`src/rtl/mem_read_arbiter_if.sv`:
```
// Bundle of the requester-side and memory-side read signals around the arbiter.
// No logic; the master modport is the arbiter's view, slave is the surroundings.
// Backpressure is carried by req_waitrequest / mem_waitrequest as plain wires.
interface mem_read_arbiter_if #(
    parameter int NUM_REQ    = 2,
    parameter int ADDR_WIDTH = 32,
    parameter int DATA_WIDTH = 64
);
    localparam int GW = $clog2(NUM_REQ);

    // requester side
    logic [NUM_REQ-1:0]            req_read;
    logic [NUM_REQ*ADDR_WIDTH-1:0] req_address;
    logic [NUM_REQ-1:0]            req_waitrequest;
    logic [NUM_REQ-1:0]            req_readdatavalid;
    logic [DATA_WIDTH-1:0]         req_readdata;

    // memory side
    logic [ADDR_WIDTH-1:0]         mem_address;
    logic                          mem_read;
    logic [DATA_WIDTH-1:0]         mem_readdata;
    logic                          mem_readdatavalid;
    logic                          mem_waitrequest;

    // status
    logic [GW-1:0]                 grant_id;
    logic                          busy;
    logic                          protocol_err;

    // the arbiter itself
    modport master (
        input  req_read, req_address, mem_readdata, mem_readdatavalid, mem_waitrequest,
        output req_waitrequest, req_readdatavalid, req_readdata,
               mem_address, mem_read, grant_id, busy, protocol_err
    );

    // requesters plus memory, as seen from outside the arbiter
    modport slave (
        output req_read, req_address, mem_readdata, mem_readdatavalid, mem_waitrequest,
        input  req_waitrequest, req_readdatavalid, req_readdata,
               mem_address, mem_read, grant_id, busy, protocol_err
    );
endinterface

```
`src/rtl/mem_read_arbiter.sv`:
```
// Round-robin share of one memory read port among NUM_REQ masters, one read in flight.
// Latency: request->mem_read 1 cycle; accept and data return pass through combinationally.
// Backpressure: mem_waitrequest stalls ISSUE indefinitely; other masters wait in waitrequest.
module mem_read_arbiter #(
    parameter int NUM_REQ        = 2,
    parameter int ADDR_WIDTH     = 32,
    parameter int DATA_WIDTH     = 64,
    parameter int TIMEOUT_CYCLES = 255
) (
    input  logic               clk,
    input  logic               rst,
    mem_read_arbiter_if.master bus
);
    localparam int GW = $clog2(NUM_REQ);

    typedef enum logic [1:0] {
        IDLE      = 2'd0,
        ISSUE     = 2'd1,
        WAIT_DATA = 2'd2
    } state_t;

    state_t        state;
    logic [GW-1:0] last_grant;
    logic [15:0]   tmo_cnt;

    logic          pick_vld;
    logic [GW-1:0] pick_idx;
    logic          accept;
    logic          beat;

    // command handed to memory this cycle / data beat belonging to the granted read
    assign accept = (state == ISSUE) && !bus.mem_waitrequest;
    assign beat   = (state == WAIT_DATA) && bus.mem_readdatavalid;

    // Round-robin search starting just after the last accepted master. Walking the
    // offsets from farthest to nearest lets the nearest requester overwrite the others.
    always_comb begin
        pick_vld = 1'b0;
        pick_idx = '0;
        for (int k = NUM_REQ; k >= 1; k--) begin
            if (bus.req_read[(int'(last_grant) + k) % NUM_REQ]) begin
                pick_vld = 1'b1;
                pick_idx = GW'((int'(last_grant) + k) % NUM_REQ);
            end
        end
    end

    // Per-master handshake strobes: only the granted master ever sees an accept or a beat.
    always_comb begin
        bus.req_waitrequest   = '1;
        bus.req_readdatavalid = '0;
        if (!rst && accept) begin
            bus.req_waitrequest[bus.grant_id] = 1'b0;
        end
        if (!rst && beat) begin
            bus.req_readdatavalid[bus.grant_id] = 1'b1;
        end
    end

    // Return data is a straight wire; the strobe above says whose it is.
    assign bus.req_readdata = bus.mem_readdata;

    // Arbitration FSM with all memory-side and status outputs registered.
    always_ff @(posedge clk or posedge rst) begin
        if (rst) begin
            state            <= IDLE;
            last_grant       <= GW'(NUM_REQ - 1);
            tmo_cnt          <= '0;
            bus.mem_read     <= 1'b0;
            bus.mem_address  <= '0;
            bus.grant_id     <= '0;
            bus.busy         <= 1'b0;
            bus.protocol_err <= 1'b0;
        end else begin
            // A beat with no read waiting for it belongs to nobody (e.g. issued before a reset).
            if (bus.mem_readdatavalid && (state != WAIT_DATA)) begin
                bus.protocol_err <= 1'b1;
            end

            case (state)
                IDLE: begin
                    if (pick_vld) begin
                        bus.grant_id    <= pick_idx;
                        bus.mem_address <= bus.req_address[int'(pick_idx)*ADDR_WIDTH +: ADDR_WIDTH];
                        bus.mem_read    <= 1'b1;
                        bus.busy        <= 1'b1;
                        state           <= ISSUE;
                    end
                end

                ISSUE: begin
                    // Priority only rotates once the command is actually taken.
                    if (!bus.mem_waitrequest) begin
                        bus.mem_read <= 1'b0;
                        last_grant   <= bus.grant_id;
                        tmo_cnt      <= '0;
                        state        <= WAIT_DATA;
                    end
                end

                WAIT_DATA: begin
                    // A beat on the final timeout cycle still wins over the timeout.
                    if (bus.mem_readdatavalid) begin
                        bus.busy <= 1'b0;
                        state    <= IDLE;
                    end else if (tmo_cnt == 16'(TIMEOUT_CYCLES - 1)) begin
                        bus.protocol_err <= 1'b1;
                        bus.busy         <= 1'b0;
                        state            <= IDLE;
                    end else begin
                        tmo_cnt <= tmo_cnt + 16'd1;
                    end
                end

                default: begin
                    bus.mem_read <= 1'b0;
                    bus.busy     <= 1'b0;
                    state        <= IDLE;
                end
            endcase
        end
    end
endmodule
```
`src/flat_wrapper.sv`:
```
// flat-port wrapper written by rule: the top's interface ports become plain ports
module mem_read_arbiter_flat 
#(
    parameter int NUM_REQ        = 2,
    parameter int ADDR_WIDTH     = 32,
    parameter int DATA_WIDTH     = 64,
    parameter int TIMEOUT_CYCLES = 255
)
  (clk, rst, bus_req_read, bus_req_address, bus_mem_readdata, bus_mem_readdatavalid, bus_mem_waitrequest, bus_req_waitrequest, bus_req_readdatavalid, bus_req_readdata, bus_mem_address, bus_mem_read, bus_grant_id, bus_busy, bus_protocol_err);
  mem_read_arbiter_if #(.NUM_REQ(NUM_REQ), .ADDR_WIDTH(ADDR_WIDTH), .DATA_WIDTH(DATA_WIDTH)) bus_i ();
  input  logic clk;
  input  logic rst;
  input wire logic [$bits(bus_i.req_read)-1:0] bus_req_read;
  input wire logic [$bits(bus_i.req_address)-1:0] bus_req_address;
  input wire logic [$bits(bus_i.mem_readdata)-1:0] bus_mem_readdata;
  input wire logic [$bits(bus_i.mem_readdatavalid)-1:0] bus_mem_readdatavalid;
  input wire logic [$bits(bus_i.mem_waitrequest)-1:0] bus_mem_waitrequest;
  output wire logic [$bits(bus_i.req_waitrequest)-1:0] bus_req_waitrequest;
  output wire logic [$bits(bus_i.req_readdatavalid)-1:0] bus_req_readdatavalid;
  output wire logic [$bits(bus_i.req_readdata)-1:0] bus_req_readdata;
  output wire logic [$bits(bus_i.mem_address)-1:0] bus_mem_address;
  output wire logic [$bits(bus_i.mem_read)-1:0] bus_mem_read;
  output wire logic [$bits(bus_i.grant_id)-1:0] bus_grant_id;
  output wire logic [$bits(bus_i.busy)-1:0] bus_busy;
  output wire logic [$bits(bus_i.protocol_err)-1:0] bus_protocol_err;
  assign bus_i.req_read = bus_req_read;
  assign bus_i.req_address = bus_req_address;
  assign bus_i.mem_readdata = bus_mem_readdata;
  assign bus_i.mem_readdatavalid = bus_mem_readdatavalid;
  assign bus_i.mem_waitrequest = bus_mem_waitrequest;
  assign bus_req_waitrequest = bus_i.req_waitrequest;
  assign bus_req_readdatavalid = bus_i.req_readdatavalid;
  assign bus_req_readdata = bus_i.req_readdata;
  assign bus_mem_address = bus_i.mem_address;
  assign bus_mem_read = bus_i.mem_read;
  assign bus_grant_id = bus_i.grant_id;
  assign bus_busy = bus_i.busy;
  assign bus_protocol_err = bus_i.protocol_err;
  mem_read_arbiter #(.NUM_REQ(NUM_REQ), .ADDR_WIDTH(ADDR_WIDTH), .DATA_WIDTH(DATA_WIDTH), .TIMEOUT_CYCLES(TIMEOUT_CYCLES)) u_core (.clk(clk), .rst(rst), .bus(bus_i));
endmodule
```
`config.mk`:
```
export PLATFORM = asap7
export DESIGN_NAME = mem_read_arbiter_flat
export DESIGN_NICKNAME = d
export VERILOG_FILES = /design/src/rtl/mem_read_arbiter_if.sv /design/src/rtl/mem_read_arbiter.sv /design/src/flat_wrapper.sv
export SDC_FILE = /design/constraint.sdc
export NUM_CORES = 1
export LEC_CHECK = 0
export ABC_AREA = 1
export BUFFER_PORTS_ARGS = -buffer_cell BUFx2_ASAP7_75t_R
export CAP_MARGIN = 30
export CORE_UTILIZATION = 51
export CORNER = BC
export CTS_CLUSTER_DIAMETER = 20
export DETAILED_ROUTE_END_ITERATION = 16
export HOLD_SLACK_MARGIN = 5.0
export PLACE_DENSITY = 0.95
export SYNTH_ARGS = -nofsm -noshare
export SYNTH_HDL_FRONTEND = slang
export SYNTH_SLANG_ARGS = --single-unit
export TNS_END_PERCENT = 30
```
`constraint.sdc`:
```
# times in ps, capacitances in fF
create_clock -name clk -period 380 [get_ports clk]
set_input_delay 19 -clock clk [delete_from_list [all_inputs] [get_ports clk]]
set_output_delay 19 -clock clk [all_outputs]
set_load 5 [all_outputs]
```
==> results of run 1 <==
power by group through the flow:
stage	Sequential, mW	Combinational, mW	Clock (mW)
after global routing	0.363	0.722	0.119
after detailed placement	0.364	0.665	0
after global placement	0.362	0.654	0
after CTS	0.358	0.682	0.115
after floorplan	0.360	0.590	0
final	0.359	0.700	0.115
registers in the layout, summed over array words and instances (netlist names):
signal	flops
u_core.tmo_cnt	16
u_core.bus.busy	1
u_core.bus.grant_id	1
u_core.bus.protocol_err	1
u_core.last_grant	1
u_core.bus.mem_address	32
u_core.bus.mem_read	1
u_core.state	2
timing repair:
action / in CTS / in global routing
hold buffers: 41 / 10
hold endpoints to repair: 36 / 7
endpoints found under the setup margin: 0 / 0
cell usage in the layout (no fill, tap or decap), drive strengths merged, types with 4 or more instances in the layout:
| cell type | n |
|---|---|
| NOR2 | 33 |
| AOI21 | 10 |
| OA21 | 34 |
| OAI21 | 24 |
| NAND2 | 43 |
| TIEHI | 55 |
| DFFASRHQN | 55 |
| NAND3 | 4 |
| AO21 | 76 |
| XOR2 | 5 |
| INV | 72 |
| BUF | 170 |
critical path: cells and delay by family, from the launching register on:
family	cells	cell delay, ps
AO/OA/AOI/OAI	4	104
buffers and inverters	2	106
flip-flops	1	51
path summary, 6_finish.rpt:
path	end	slack, ps	cells after the start
worst max-delay path	u_core.bus.mem_address[6]	91	6
worst min-delay path	u_core.tmo_cnt[11]	6	3
worst max register to register	u_core.bus.mem_address[6]	91	6
worst min register to register	u_core.tmo_cnt[4]	43	1
max in group asynchronous	u_core.last_grant	311	3
min in group clk	u_core.bus.mem_address[4]	6	4
area by class of cell:
class,count,area share
Clock buffer,6,0.009111
Clock inverter,2,0.003111
Inverter,70,0.04756
Multi-Input combinational cell,242,0.3689
Sequential cell,55,0.3178
Tap cell,76,0.03378
Tie cell,55,0.03667
Timing Repair Buffer,164,0.1831
kinds of logic (layout without fill, tap and decap cells):
| family | after synthesis | count (layout) | share of synthesized area |
|---|---|---|---|
| AOI/OAI and AO/OA | 145 | 145 | 0.2591 |
| buffers and inverters | 156 | 242 | 0.1789 |
| other | 1 | 55 | 0.0007964 |
| DFF | 55 | 55 | 0.3796 |
| and+or+nand+nor | 92 | 92 | 0.1670 |
| xor gates and xnor gates | 5 | 5 | 0.01460 |
per-layer routing:
metal,wire [um],vias to the layer above,part of all wire
M7,0,-,0
M6,1,0,0.00081
M5,81,12,0.065
M4,208,135,0.17
M3,597,412,0.48
M2,349,2127,0.28
M1,-,1594,-
metrics by stage:
stage,instances,area (um^2)
after floorplan,508,57.28
after global placement,611,61.09
after detailed placement,611,61.09
after CTS,660,64.88
after global routing,670,65.61
final,670,65.61
==> results list, run 1 <==
* Status: complete, no violations
- Overall die width: 12.38 um
* Worst Path Required: 416 ps
- Area share of the leading cell type in the synthesized netlist: 0.3796
* Core Rows: 38
- Dpl ws: 113.7 ps
* Synthesized area: 54.92 um^2
- Of the available clock period, the critical path in the final layout requires 0.7616.
- Leading cell types by count after synthesis: BUFx2_ASAP7_75t_R, AO21x1_ASAP7_75t_R, INVx1_ASAP7_75t_R
- Die Y-Extent: around 12 um
- The worst-case IR drop observed on VDD is 0.006109 V.
- Cell area power density: 17,890 mW/mm^2
- By instance count, the leading cell after synthesis is BUFx2_ASAP7_75t_R.
- Number of pins exceeding their max-slew limit in the final report: 0
- In the final layout, the multi-input gates occupy between 20 and 25 um^2.
- Post-layout minimum cycle time: roughly 290 ps
- Min-delay worst type: in -> async
* Antenna-violating nets left: 0
- Sequential cell area fraction in the yosys report: 0.3796
- The analysis attributes to cell leakage a power of 30.75 nW.
- CTS built an H-tree with a depth of 2.
* Remaining routing DRC violations: 0
- The clock reaches the later pin of the worst-skew pair after 46 ps.
- Post-layout util: 0.6200
- Switching power of the nets: 520.0 uW
- For the final routed database, the setup TNS stands at 0 ps.
- Final hold violation count: 0
- Clock share of power: 0.098
- Clock skew: roughly 6.8 ps
- STA puts the critical path data arrival time at 325 ps.
* Port bufs: 109
- For this block, the initial DRC count from the detailed router was 87.
- Across the run, the number of max-cap violations was 0.
- The total area inside the core boundary comes to 105.8 um^2.
* Final setup violation count: 0
- Residual overflow from global routing: 0
- Class of the most critical setup path: reg -> reg
* Setup repair after global routing missed its margin: false
* CTS root buf: BUFx2_ASAP7_75t_R
- Dominant register cell in the synthesized netlist: DFFASRHQNx1_ASAP7_75t_R
* Number of global-route vias before repair: between 4,000 and 5,000
- After layout, the worst setup slack is 90.60 ps.
- Via density per instance: ~6.4
* Worst r2r src: u_core.last_grant
* Maximum net fanout on the critical path: 34
- Overall fraction of global-route tracks in use: 0.09498
* Die area: 153.2 um^2
- Smallest hold slack: between 5 and 6 ps
- Cts bufs inserted: 5
- By area the synthesized netlist is led by DFFASRHQNx1_ASAP7_75t_R, AO21x1_ASAP7_75t_R, BUFx2_ASAP7_75t_R, OA21x2_ASAP7_75t_R, NAND2x1_ASAP7_75t_R.
- After synthesis, the share of flip-flops with an asynchronous set or reset is 1.000.
* Clock slew at the register clock pins of the worst setup and hold paths: 39 ps
- TritonCTS built the clock tree.
- The HPWL after detailed placement is 891.7 um.
* Crit-path max cell delay: 92 ps
- For this block, the via count after detailed routing is around 4,300.
- Buffer count from post-CTS setup fixing: 0
* Worst Max-Slew Pin Slew: 166.0 ps
* Global-route track usage on M2: 0.1767
- Final GP Congestion: roughly 0.58
- Initial Util: 0.5190
* Cells traversed along the worst timing path: OA21x2, INVx1, AO21x1, AO21x1, BUFx2, OA21x2
- First-pass iteration count of the detailed router: 4
- In this run the most used layer during global routing was M3.
* Net switching share of the total power: 0.4431
* Reg area: 20.85 um^2
- CTS saw between 50 and 60 sinks.
- The worst setup path is captured at a flip-flop.
* Warnings, synthesis: 1
- Share of cells above drive strength 1: 0.3788
- The largest individual stage delay along the critical path comes from the cell INVx1_ASAP7_75t_R.
- Total power of the final layout: around 1.2 mW
* Maximum root-to-sink buffer count: 2
- I/O pin cnt: 238
* Cells after synthesis: 454
- In this run the mean area of a mapped cell was 0.1210 um^2.
* M4 track demand over resource in global routing: 0.05500
- Cell internal power was estimated by the tool at 653.6 uW.
* Detail-routed net length per standard cell: 1.848 um
- Logic pwr share: 0.596
- The first global-routing pass estimated 1.898 mm of wire.
- STA classifies the critical path startpoint as a flip-flop.
- Net count of the finished layout: 727
- Summed over all instances, the cell type with the most area after synthesis is DFFASRHQNx1_ASAP7_75t_R.
* Area growth from synthesis to layout: 19.46%
- Number of register bits inferred by synthesis: 55
* Remaining max-slew budget at the tightest pin: 0.4813
- Based on the critical path, the design can be clocked at up to 3.455 GHz.
- Number of distinct library cells after synthesis: 27
* Post-cts repair resize count: 0
* Critical Path Start: u_core.last_grant
* Seq pwr share: 0.306
* Antenna Cells: 0
- The filler cells instantiated in the layout total 413.
- Post-Route WL: 1.238 mm
- Entering global routing, the biggest net connects 56 pins.
- M3 Usage GRT: 0.1944
Note: power is estimated with default switching activity, not from simulation.
==> run 2: changes to the inputs <==
Settings changed: ABC_AREA 1 to 0, CORE_UTILIZATION 51 to 46, PLACE_DENSITY 0.95 to 0.94.
Clock period 380 ps to 280 ps, I/O delays scaled along.
==> run 2 against run 1 <==
Sequential power increased by 49%. Setup slack got worse by 53 ps. Critical path depth decreased by 1. Wire length decreased by 3.9%. Final area unchanged. Combinational power increased by 19%. Register-to-register slack got worse by 38 ps. First-iteration DRC count increased by 9.2%. Utilization decreased by 0.64 points. Cell count increased by 0.90%. Synthesized cell count decreased by 11%. Hold slack improved by 0.95 ps.
==> results list, run 2 <==
- Critical Path Start: u_core.state[1]
- Worst-case vdd ir drop: 0.009140 V (+50%)
- The first-pass GRT wire length is 1.878 mm (-1.1%).
- Remaining max-slew budget at the tightest pin: 0.5506 (+0.06928)
- Post-cts repair resize count: 0 (unchanged)
- Cts bufs inserted: 5 (unchanged)
* Net count of the finished layout: 733 (+0.83%)
- The horizontal die dimension is 12.47 um (+0.72%).
- The number of register bits inferred by synthesis was 55 (unchanged).
* Residual overflow from global routing: 0 (unchanged)
* Critical path's top delay family: buffers and inverters
* Leak pwr: 32.67 nW (+6.2%)
* CTS root buf: BUFx2_ASAP7_75t_R
- Pin count of the biggest net entering global routing: 66 (+18%)
- Sequential cell area fraction in the yosys report: 0.4138 (+0.03416)
- Final Non-Filler Cells: 676 (+0.90%)
- The buffer and inverter count on the worst path came to 3 (+1).
* Category of the worst setup path capture point: primary output
* Setup repair after global routing missed its margin: false
- Final Cycle Share: 0.8645
* Register bank with the most flops: u_core.bus.mem_address
- Leading cell types by count after synthesis: INVx1_ASAP7_75t_R, BUFx2_ASAP7_75t_R, DFFASRHQNx1_ASAP7_75t_R
- The clock latency on the worst-skew pair came to 43 ps (-3 ps).
- The flip-flop count of the largest register after layout came to 32 (unchanged).
- The number of levels the H-tree was split into is 2 (unchanged).
- TritonCTS clock tree: done
- Number of max-cap violations: 0 (unchanged)
- In this run the critical register-to-register path is captured at u_core.bus.mem_address[4].
* Final GP Congestion: 0.5363 (-8.0%)
- Warnings, synthesis: 1 (unchanged)
- The fill cell total of the finished layout is 480 (+16%).
- For this run, the top clock speed supported by timing is between 4 and 5 GHz.
- The total routing usage reported by global routing was 0.09462 (-0.0003555).
* Final setup violation count: 0 (unchanged)
- Worst r2r src: u_core.state[0]
- Class of the most critical setup path: reg -> out
* Total power of the final layout: 1.524 mW (+30%)
* R2R Setup Slk: 53 ps (-38 ps)
- Among all stages on the critical path, the largest delay is contributed by DFFASRHQNx1_ASAP7_75t_R.
* Worst Max-Slew Pin Slew: 143.8 ps (-22.17 ps)
- Accumulated negative setup slack: 0 ps (unchanged)
- The floorplan die height came to 12.47 um (+0.72%).
* Hold_sp: bus_req_address[24]
* Placed cell count: 565 (-7.5%)
- Maximum root-to-sink buffer count: 2 (unchanged)
- Die area: 155.4 um^2 (+1.4%)
* Via Count: 4,170 (-2.6%)
* Leading cell type in the layout, fill and taps excluded: BUFx2_ASAP7_75t_R
- Number of global-route vias before repair: 4,136 (+0.58%)
- Initial Util: 0.4712 (-0.04779)
* Min-delay worst type: in -> reg
* Detail Placement HPWL: 772 um (-13%)
- The depth of the worst register-to-register path came to 5 (-1).
* Antenna-violating nets left: 0 (unchanged)
* Core footprint: 106.9 um^2 (+1.0%)
* Clock skew: 4.353 ps (-2.439 ps)
- The largest registers in the layout are u_core.bus.mem_address (32), u_core.tmo_cnt (16), u_core.state (2).
- From synthesis to final layout, the design area changed by 30.21%.
* Post-Route WL: 1.190 mm (-3.9%)
- Most repeated cell in the gate-level netlist after synthesis: INVx1_ASAP7_75t_R
- The number of max-slew violations in the final report is 0 (unchanged).
- Top post-synthesis cells by area: DFFASRHQNx1_ASAP7_75t_R, BUFx2_ASAP7_75t_R, OA211x2_ASAP7_75t_R, AOI21x1_ASAP7_75t_R, INVx1_ASAP7_75t_R
* Worst Path Required: 266 ps (-150 ps)
* Cells traversed along the worst timing path: INVx2, OR3x2, BUFx3, OR3x1, BUFx2
- The flow ran to the end, and the final reports show no timing, DRC or antenna violations.
- In the synthesized netlist the dominant register cell turns out to be DFFASRHQNx1_ASAP7_75t_R.
- Cell area power density: 23,240 mW/mm^2 (+30%)
* Share of cells above drive strength 1: 0.4933 (+0.1145)
* Worst hold path stage count: 5
- Leaving out fill and tap cells, the most frequent cells in the layout are BUFx2_ASAP7_75t_R, INVx1_ASAP7_75t_R, DFFASRHQNx1_ASAP7_75t_R, TIEHIx1_ASAP7_75t_R, OA211x2_ASAP7_75t_R.
- Detail-routed net length per standard cell: 1.760 um (-4.7%)
- The DRC violation count after routing came to 0 (unchanged).
- The post-synthesis cell area was 50.39 um^2 (-8.3%).
* FFs w/ async S/R, synth: 1.000 (unchanged)
* Startpoint class of the critical path: flip-flop
* Via density per instance: 6.169 (-3.4%)
- Worst endpoint data arrival time: 228 ps (-97 ps)
* Crit-path max cell delay: 63 ps (-29 ps)
- The count of antenna diodes in the layout came to 0 (unchanged).
- Core Rows: 38 (unchanged)
- Final hold violation count: 0 (unchanged)
- Iteration-0 DRC count of the detailed router: 95 (+9.2%)
- Post-layout minimum cycle time: 242.0 ps
- The first-pass iteration count of the detailed router was 4 (unchanged).
- The number of buffers inserted by port buffering was 109 (unchanged).
- Maximum net fanout on the critical path: 22 (-35%)
- Of all cell types, the one taking the most synthesized area is DFFASRHQNx1_ASAP7_75t_R.
- The clock sink count was 55 (unchanged).
- I/O pin cnt: 238 (unchanged)
- The post-CTS clock slew at the launch and capture registers of the worst setup and hold paths is 37 ps (-3 ps).
- Min-Delay Endpoint: u_core.bus.mem_address[24]
- Avg Cell Area, Syn: 0.1247 um^2 (+3.1%)
- Number of distinct library cells after synthesis: 32 (+19%)
- Cells after synthesis: 404 (-11%)
- Area share of the leading cell type in the synthesized netlist: 0.4138 (+0.03416)
## run 2: cell types whose count changed after synthesis, sizes merged, moves of 6 or more
cell / previous run / this run
NAND2: 43 / 37
OR3: 0 / 11
OA211: 0 / 43
OA21: 34 / 5
AOI21: 10 / 33
AO21: 76 / 10
NOR2: 33 / 6
OAI21: 24 / 10
INV: 70 / 81
## run 2: layout make-up
cell class,instances,area (um^2),share of cell area
inverter,81,3.558,0.05422
clock inverter,1,0.08748,0.001333
multi-input combinational,185,19.86,0.3027
tie,55,2.406,0.03667
tap,76,2.216,0.03378
sequential,55,20.85,0.3178
timing repair buffer,216,15.92,0.2427
clock buffer,7,0.7144,0.01089
## run 2: cells by family after synthesis
logic type | count (synthesis) | share of synthesized area
XOR/XNOR | 3 | 0.009549
AND/OR/NAND/NOR | 77 | 0.1406
other | 1 | 0.0008681
flip-flops | 55 | 0.4138
buffers and inverters | 163 | 0.1913
AO/OA/AOI/OAI | 105 | 0.2439
## run 2: tightest hold or removal path, delay by kind of cell
kind | cells | cell delay [ps]
AO/OA/AOI/OAI | 2 | 22
AND/OR/NAND/NOR | 1 | 7
buffers and inverters | 2 | 24
## run 2: repair_timing
action	CTS	global route
endpoints found under the hold margin	94	8
hold buffers	95	8
endpoints found under the setup margin	0	0
setup buffers	0	0
## run 2: worst max path at each step
stage	depth (start not counted)	end	slack [ps]
6_report	5	bus_req_waitrequest[0]	38
2_1_floorplan	2	bus_req_readdatavalid[0]	79
5_1_grt	5	bus_req_waitrequest[0]	28
3_3_place_gp	5	u_core.tmo_cnt[15]	83
3_5_place_dp	5	u_core.tmo_cnt[14]	79
4_1_cts	5	bus_req_waitrequest[1]	37
## run 2: metal layers
layer	GRT usage	wire length [um]	vias up
M1	-	-	1564
M2	0.1648	314	2119
M3	0.1990	611	309
M4	0.05131	170	140
M5	0.04440	86	38
M6	0.009536	8	0
M7	0	0	-
## run 2: where the power goes
| part | internal [mW] | leakage, nW | total [mW] | switching (mW) |
|---|---|---|---|---|
| registers | 0.431 | 6.34 | 0.535 | 0.104 |
| logic | 0.360 | 25.7 | 0.836 | 0.476 |
| clock network | 0.0594 | 0.587 | 0.153 | 0.0940 |
| total | 0.851 | 32.7 | 1.52 | 0.674 |
## run 2: stage by stage
stage	setup slack, ps	hold slack [ps]	instance area (um^2)	util
finish	37.95	6.706	65.61	0.6136
detailed placement	78.71	28.10	57.30	0.5359
floorplan	78.98	18.95	52.75	-
global route	27.83	5.127	65.61	0.6136
global placement	82.77	28.10	57.30	0.5359
CTS	36.89	5.142	65.03	0.6081
==> run 3: changes to the inputs <==
Settings changed: BUFFER_PORTS_ARGS -buffer_cell BUFx2_ASAP7_75t_R to -buffer_cell BUFx4_ASAP7_75t_R.
==> run 3 against run 2 <==
Clock skew is 0.12 ps lower. Critical path type unchanged. Utilization rose by 0.40 points. Setup slack worse by 0.35 ps. Largest power group unchanged. Combinational power up 6.9%. Clock power fell by 25%. Final area grew 0.64%. First-iteration DRC count decreased by 17%. Wire length fell by 7.7%. Register-to-register slack better by 4 ps. Non-clock buffer count shrank 33.
==> results list, run 3 (synthesized netlist as in run 2, its figures left out) <==
- Final hold violation count: 0 (unchanged)
* Via density per instance: 6.140 (-0.46%)
- Largest registers: u_core.bus.mem_address (32), u_core.tmo_cnt (16), u_core.state (2)
* Detail Placement HPWL: 800 um (+3.6%)
- The highest achievable clock rate was 4.125 GHz (-0.15%).
- Total clock sinks: 55 (unchanged)
- Final Cycle Share: 0.8657 (+0.001266)
* Remaining routing DRC violations: 0 (unchanged)
* Clock slew at the register clock pins of the worst setup and hold paths: 32 ps (-5 ps)
- Die Y-Extent: 12.47 um (unchanged)
* Class of the most critical setup path: reg -> out
- The number of buffers between clock root and the deepest sink was 2 (unchanged).
- Port bufs: 109 (unchanged)
- The count of boundary I/O pins is 238 (unchanged).
- Smallest hold slack: 8.150 ps (+1.444 ps)
* Initial Util: 0.4712 (unchanged)
- The worst voltage drop across the vdd grid was 0.007289 V (-20%).
- The number of nets still failing antenna checks after routing was 0 (unchanged).
- The routed wire length is 1.098 mm (-7.7%).
* Global-route wire length before repair: 1.774 mm (-5.5%)
- The fill cell total of the finished layout came to 474 (-1.3%).
- The sum of negative setup slack came to 0 ps (unchanged).
- Via Count: 3,936 (-5.6%)
- The power per cell area came to 23,340 mW/mm^2 (+0.44%).
- The footprint of the multi-input gates was 19.86 um^2 (unchanged).
- On the critical path, the stage with the largest delay is an instance of DFFASRHQNx1_ASAP7_75t_R.
* Antenna Cells: 0 (unchanged)
- Setup repair after global routing missed its margin: false
* Net count of the finished layout: 700 (-4.5%)
- Remaining max-slew budget at the tightest pin: 0.6113 (+0.06072)
* Area growth from synthesis to layout: 31.05%
* Worst-skew pair later-pin latency: 42 ps (about the same)
* Cells traversed along the worst timing path: INVx2, OR3x2, BUFx3, OR3x1, BUFx4
- The total routing usage reported by global routing came to 0.08814 (-0.006479).
- Core Rows: 38 (unchanged)
- Post-layout minimum cycle time: 242.4 ps (+0.3544 ps)
- The final estimated routing congestion in global placement was 0.5292 (-1.3%).
* Min-delay worst type: in -> reg
- The worst clock skew on the final layout came to 4.238 ps (-0.1151 ps).
- The first-pass iteration count of the detailed router is 4 (unchanged).
- CTS root buf: BUFx2_ASAP7_75t_R
- Category of the worst setup path capture point: primary output
- The flow ran to the end, and the final reports show no timing, DRC or antenna violations.
- The via count of the first global-routing pass is 3,902 (-5.7%).
- The highest fanout seen on the critical path came to 22 (unchanged).
* Critical path's top delay family: buffers and inverters
- The largest net degree at the start of global routing came to 58 (-12%).
* Number of pins exceeding their max-slew limit in the final report: 0 (unchanged)
* Leading cell type in the layout, fill and taps excluded: BUFx4_ASAP7_75t_R
- Overall die width: 12.47 um (unchanged)
- Startpoint class of the critical path: flip-flop
* Total buffers and inverters traversed by the critical path: 3 (unchanged)
- Detail-routed net length per standard cell: 1.713 um (-2.7%)
- The violation count after the first detailed-route iteration was 79 (-17%).
- More flip-flops sit in one register than any other, and that register is u_core.bus.mem_address.
- Final setup violation count: 0 (unchanged)
- Max FFs per register: 32 (unchanged)
- The data arrival time of the critical path came to 228 ps (about the same).
- Post-cts repair resize count: 0 (unchanged)
- Core footprint: 106.9 um^2 (unchanged)
- Worst Max-Slew Pin Slew: 124.4 ps (-19.43 ps)
- Reg area: 20.85 um^2 (unchanged)
- TritonCTS clock tree: done
* Cts bufs inserted: 5 (unchanged)
* Share of cells above drive strength 1: 0.4619 (-0.03139)
- H-tree depth reported by CTS: 2 (unchanged)
- Most frequent cells in the layout: BUFx4_ASAP7_75t_R, INVx1_ASAP7_75t_R, BUFx2_ASAP7_75t_R, DFFASRHQNx1_ASAP7_75t_R, TIEHIx1_ASAP7_75t_R
- The total global routing overflow came to 0 (unchanged).
- The worst stage delay on the critical path is 62 ps (about the same).
- The area of the die is 155.4 um^2 (unchanged).
- The max-cap check violation count is 0 (unchanged).
- Leak pwr: 34.89 nW (+6.8%)
- The required time of the worst setup path is 266 ps (about the same).
## run 3: layout make-up
| class | instances | share of cell area |
|---|---|---|
| flip-flops and latches | 55 | 0.3157 |
| multi-input cells | 185 | 0.3007 |
| repair buffers | 183 | 0.2530 |
| inverters | 81 | 0.05388 |
| tie cells | 55 | 0.03643 |
| well taps | 76 | 0.03356 |
| clock buffers | 6 | 0.006624 |
## run 3: final timing paths
path                                             end  depth (start not counted)  slack (ps)                       from
max in group asynchronous          u_core.last_grant                          5         206                        rst
min                                  u_core.bus.busy                          3           8            bus_req_read[0]
min reg2reg                u_core.bus.mem_address[0]                          1          40  u_core.bus.mem_address[0]
min in group asynchronous          u_core.tmo_cnt[5]                          5          16                        rst
max reg2reg                u_core.bus.mem_address[6]                          5          57            u_core.state[0]
max                           bus_req_waitrequest[1]                          5          38            u_core.state[1]
## run 3: stage by stage
stage / std cells / util / total power, mW / instance area (um^2) / setup WS, ps
after global placement: 566 / 0.5664 / 1.352 / 60.57 / 83.30
after detailed placement: 566 / 0.5664 / 1.363 / 60.57 / 79.82
after global routing: 641 / 0.6175 / 1.594 / 66.03 / 27.80
final: 641 / 0.6175 / 1.541 / 66.03 / 37.60
after CTS: 640 / 0.6169 / 1.542 / 65.96 / 38.46
after floorplan: 458 / - / 1.160 / 52.75 / 78.98
## run 3: metal layers
layer  wire length (um)  up-vias  track usage
M7                    0        -            0
M6                    9        0     0.009536
M5                   80       40      0.03628
M4                  164      125      0.05393
M3                  520      244       0.1781
M2                  322     2031       0.1609
M1                    -     1496            -
## run 3: worst register-to-register path: cells and delay by family, from the launching register on
kind,cells,stage delay (ps)
and+or+nand+nor,1,32
buffers and inverters,1,15
DFF,1,67
AOI/OAI and AO/OA,3,95
## run 3: power breakdown
group	total (mW)	leakage [nW]	switching, mW	internal (mW)
Combinational	0.894	28.3	0.467	0.427
Clock	0.114	0.261	0.0847	0.0290
Sequential	0.534	6.34	0.103	0.431
## run 3: timing repair
item / 4_1_cts / 5_1_grt
hold endpoints to repair: 89 / 7
setup buffers: 0 / 0
hold buffers: 68 / 1
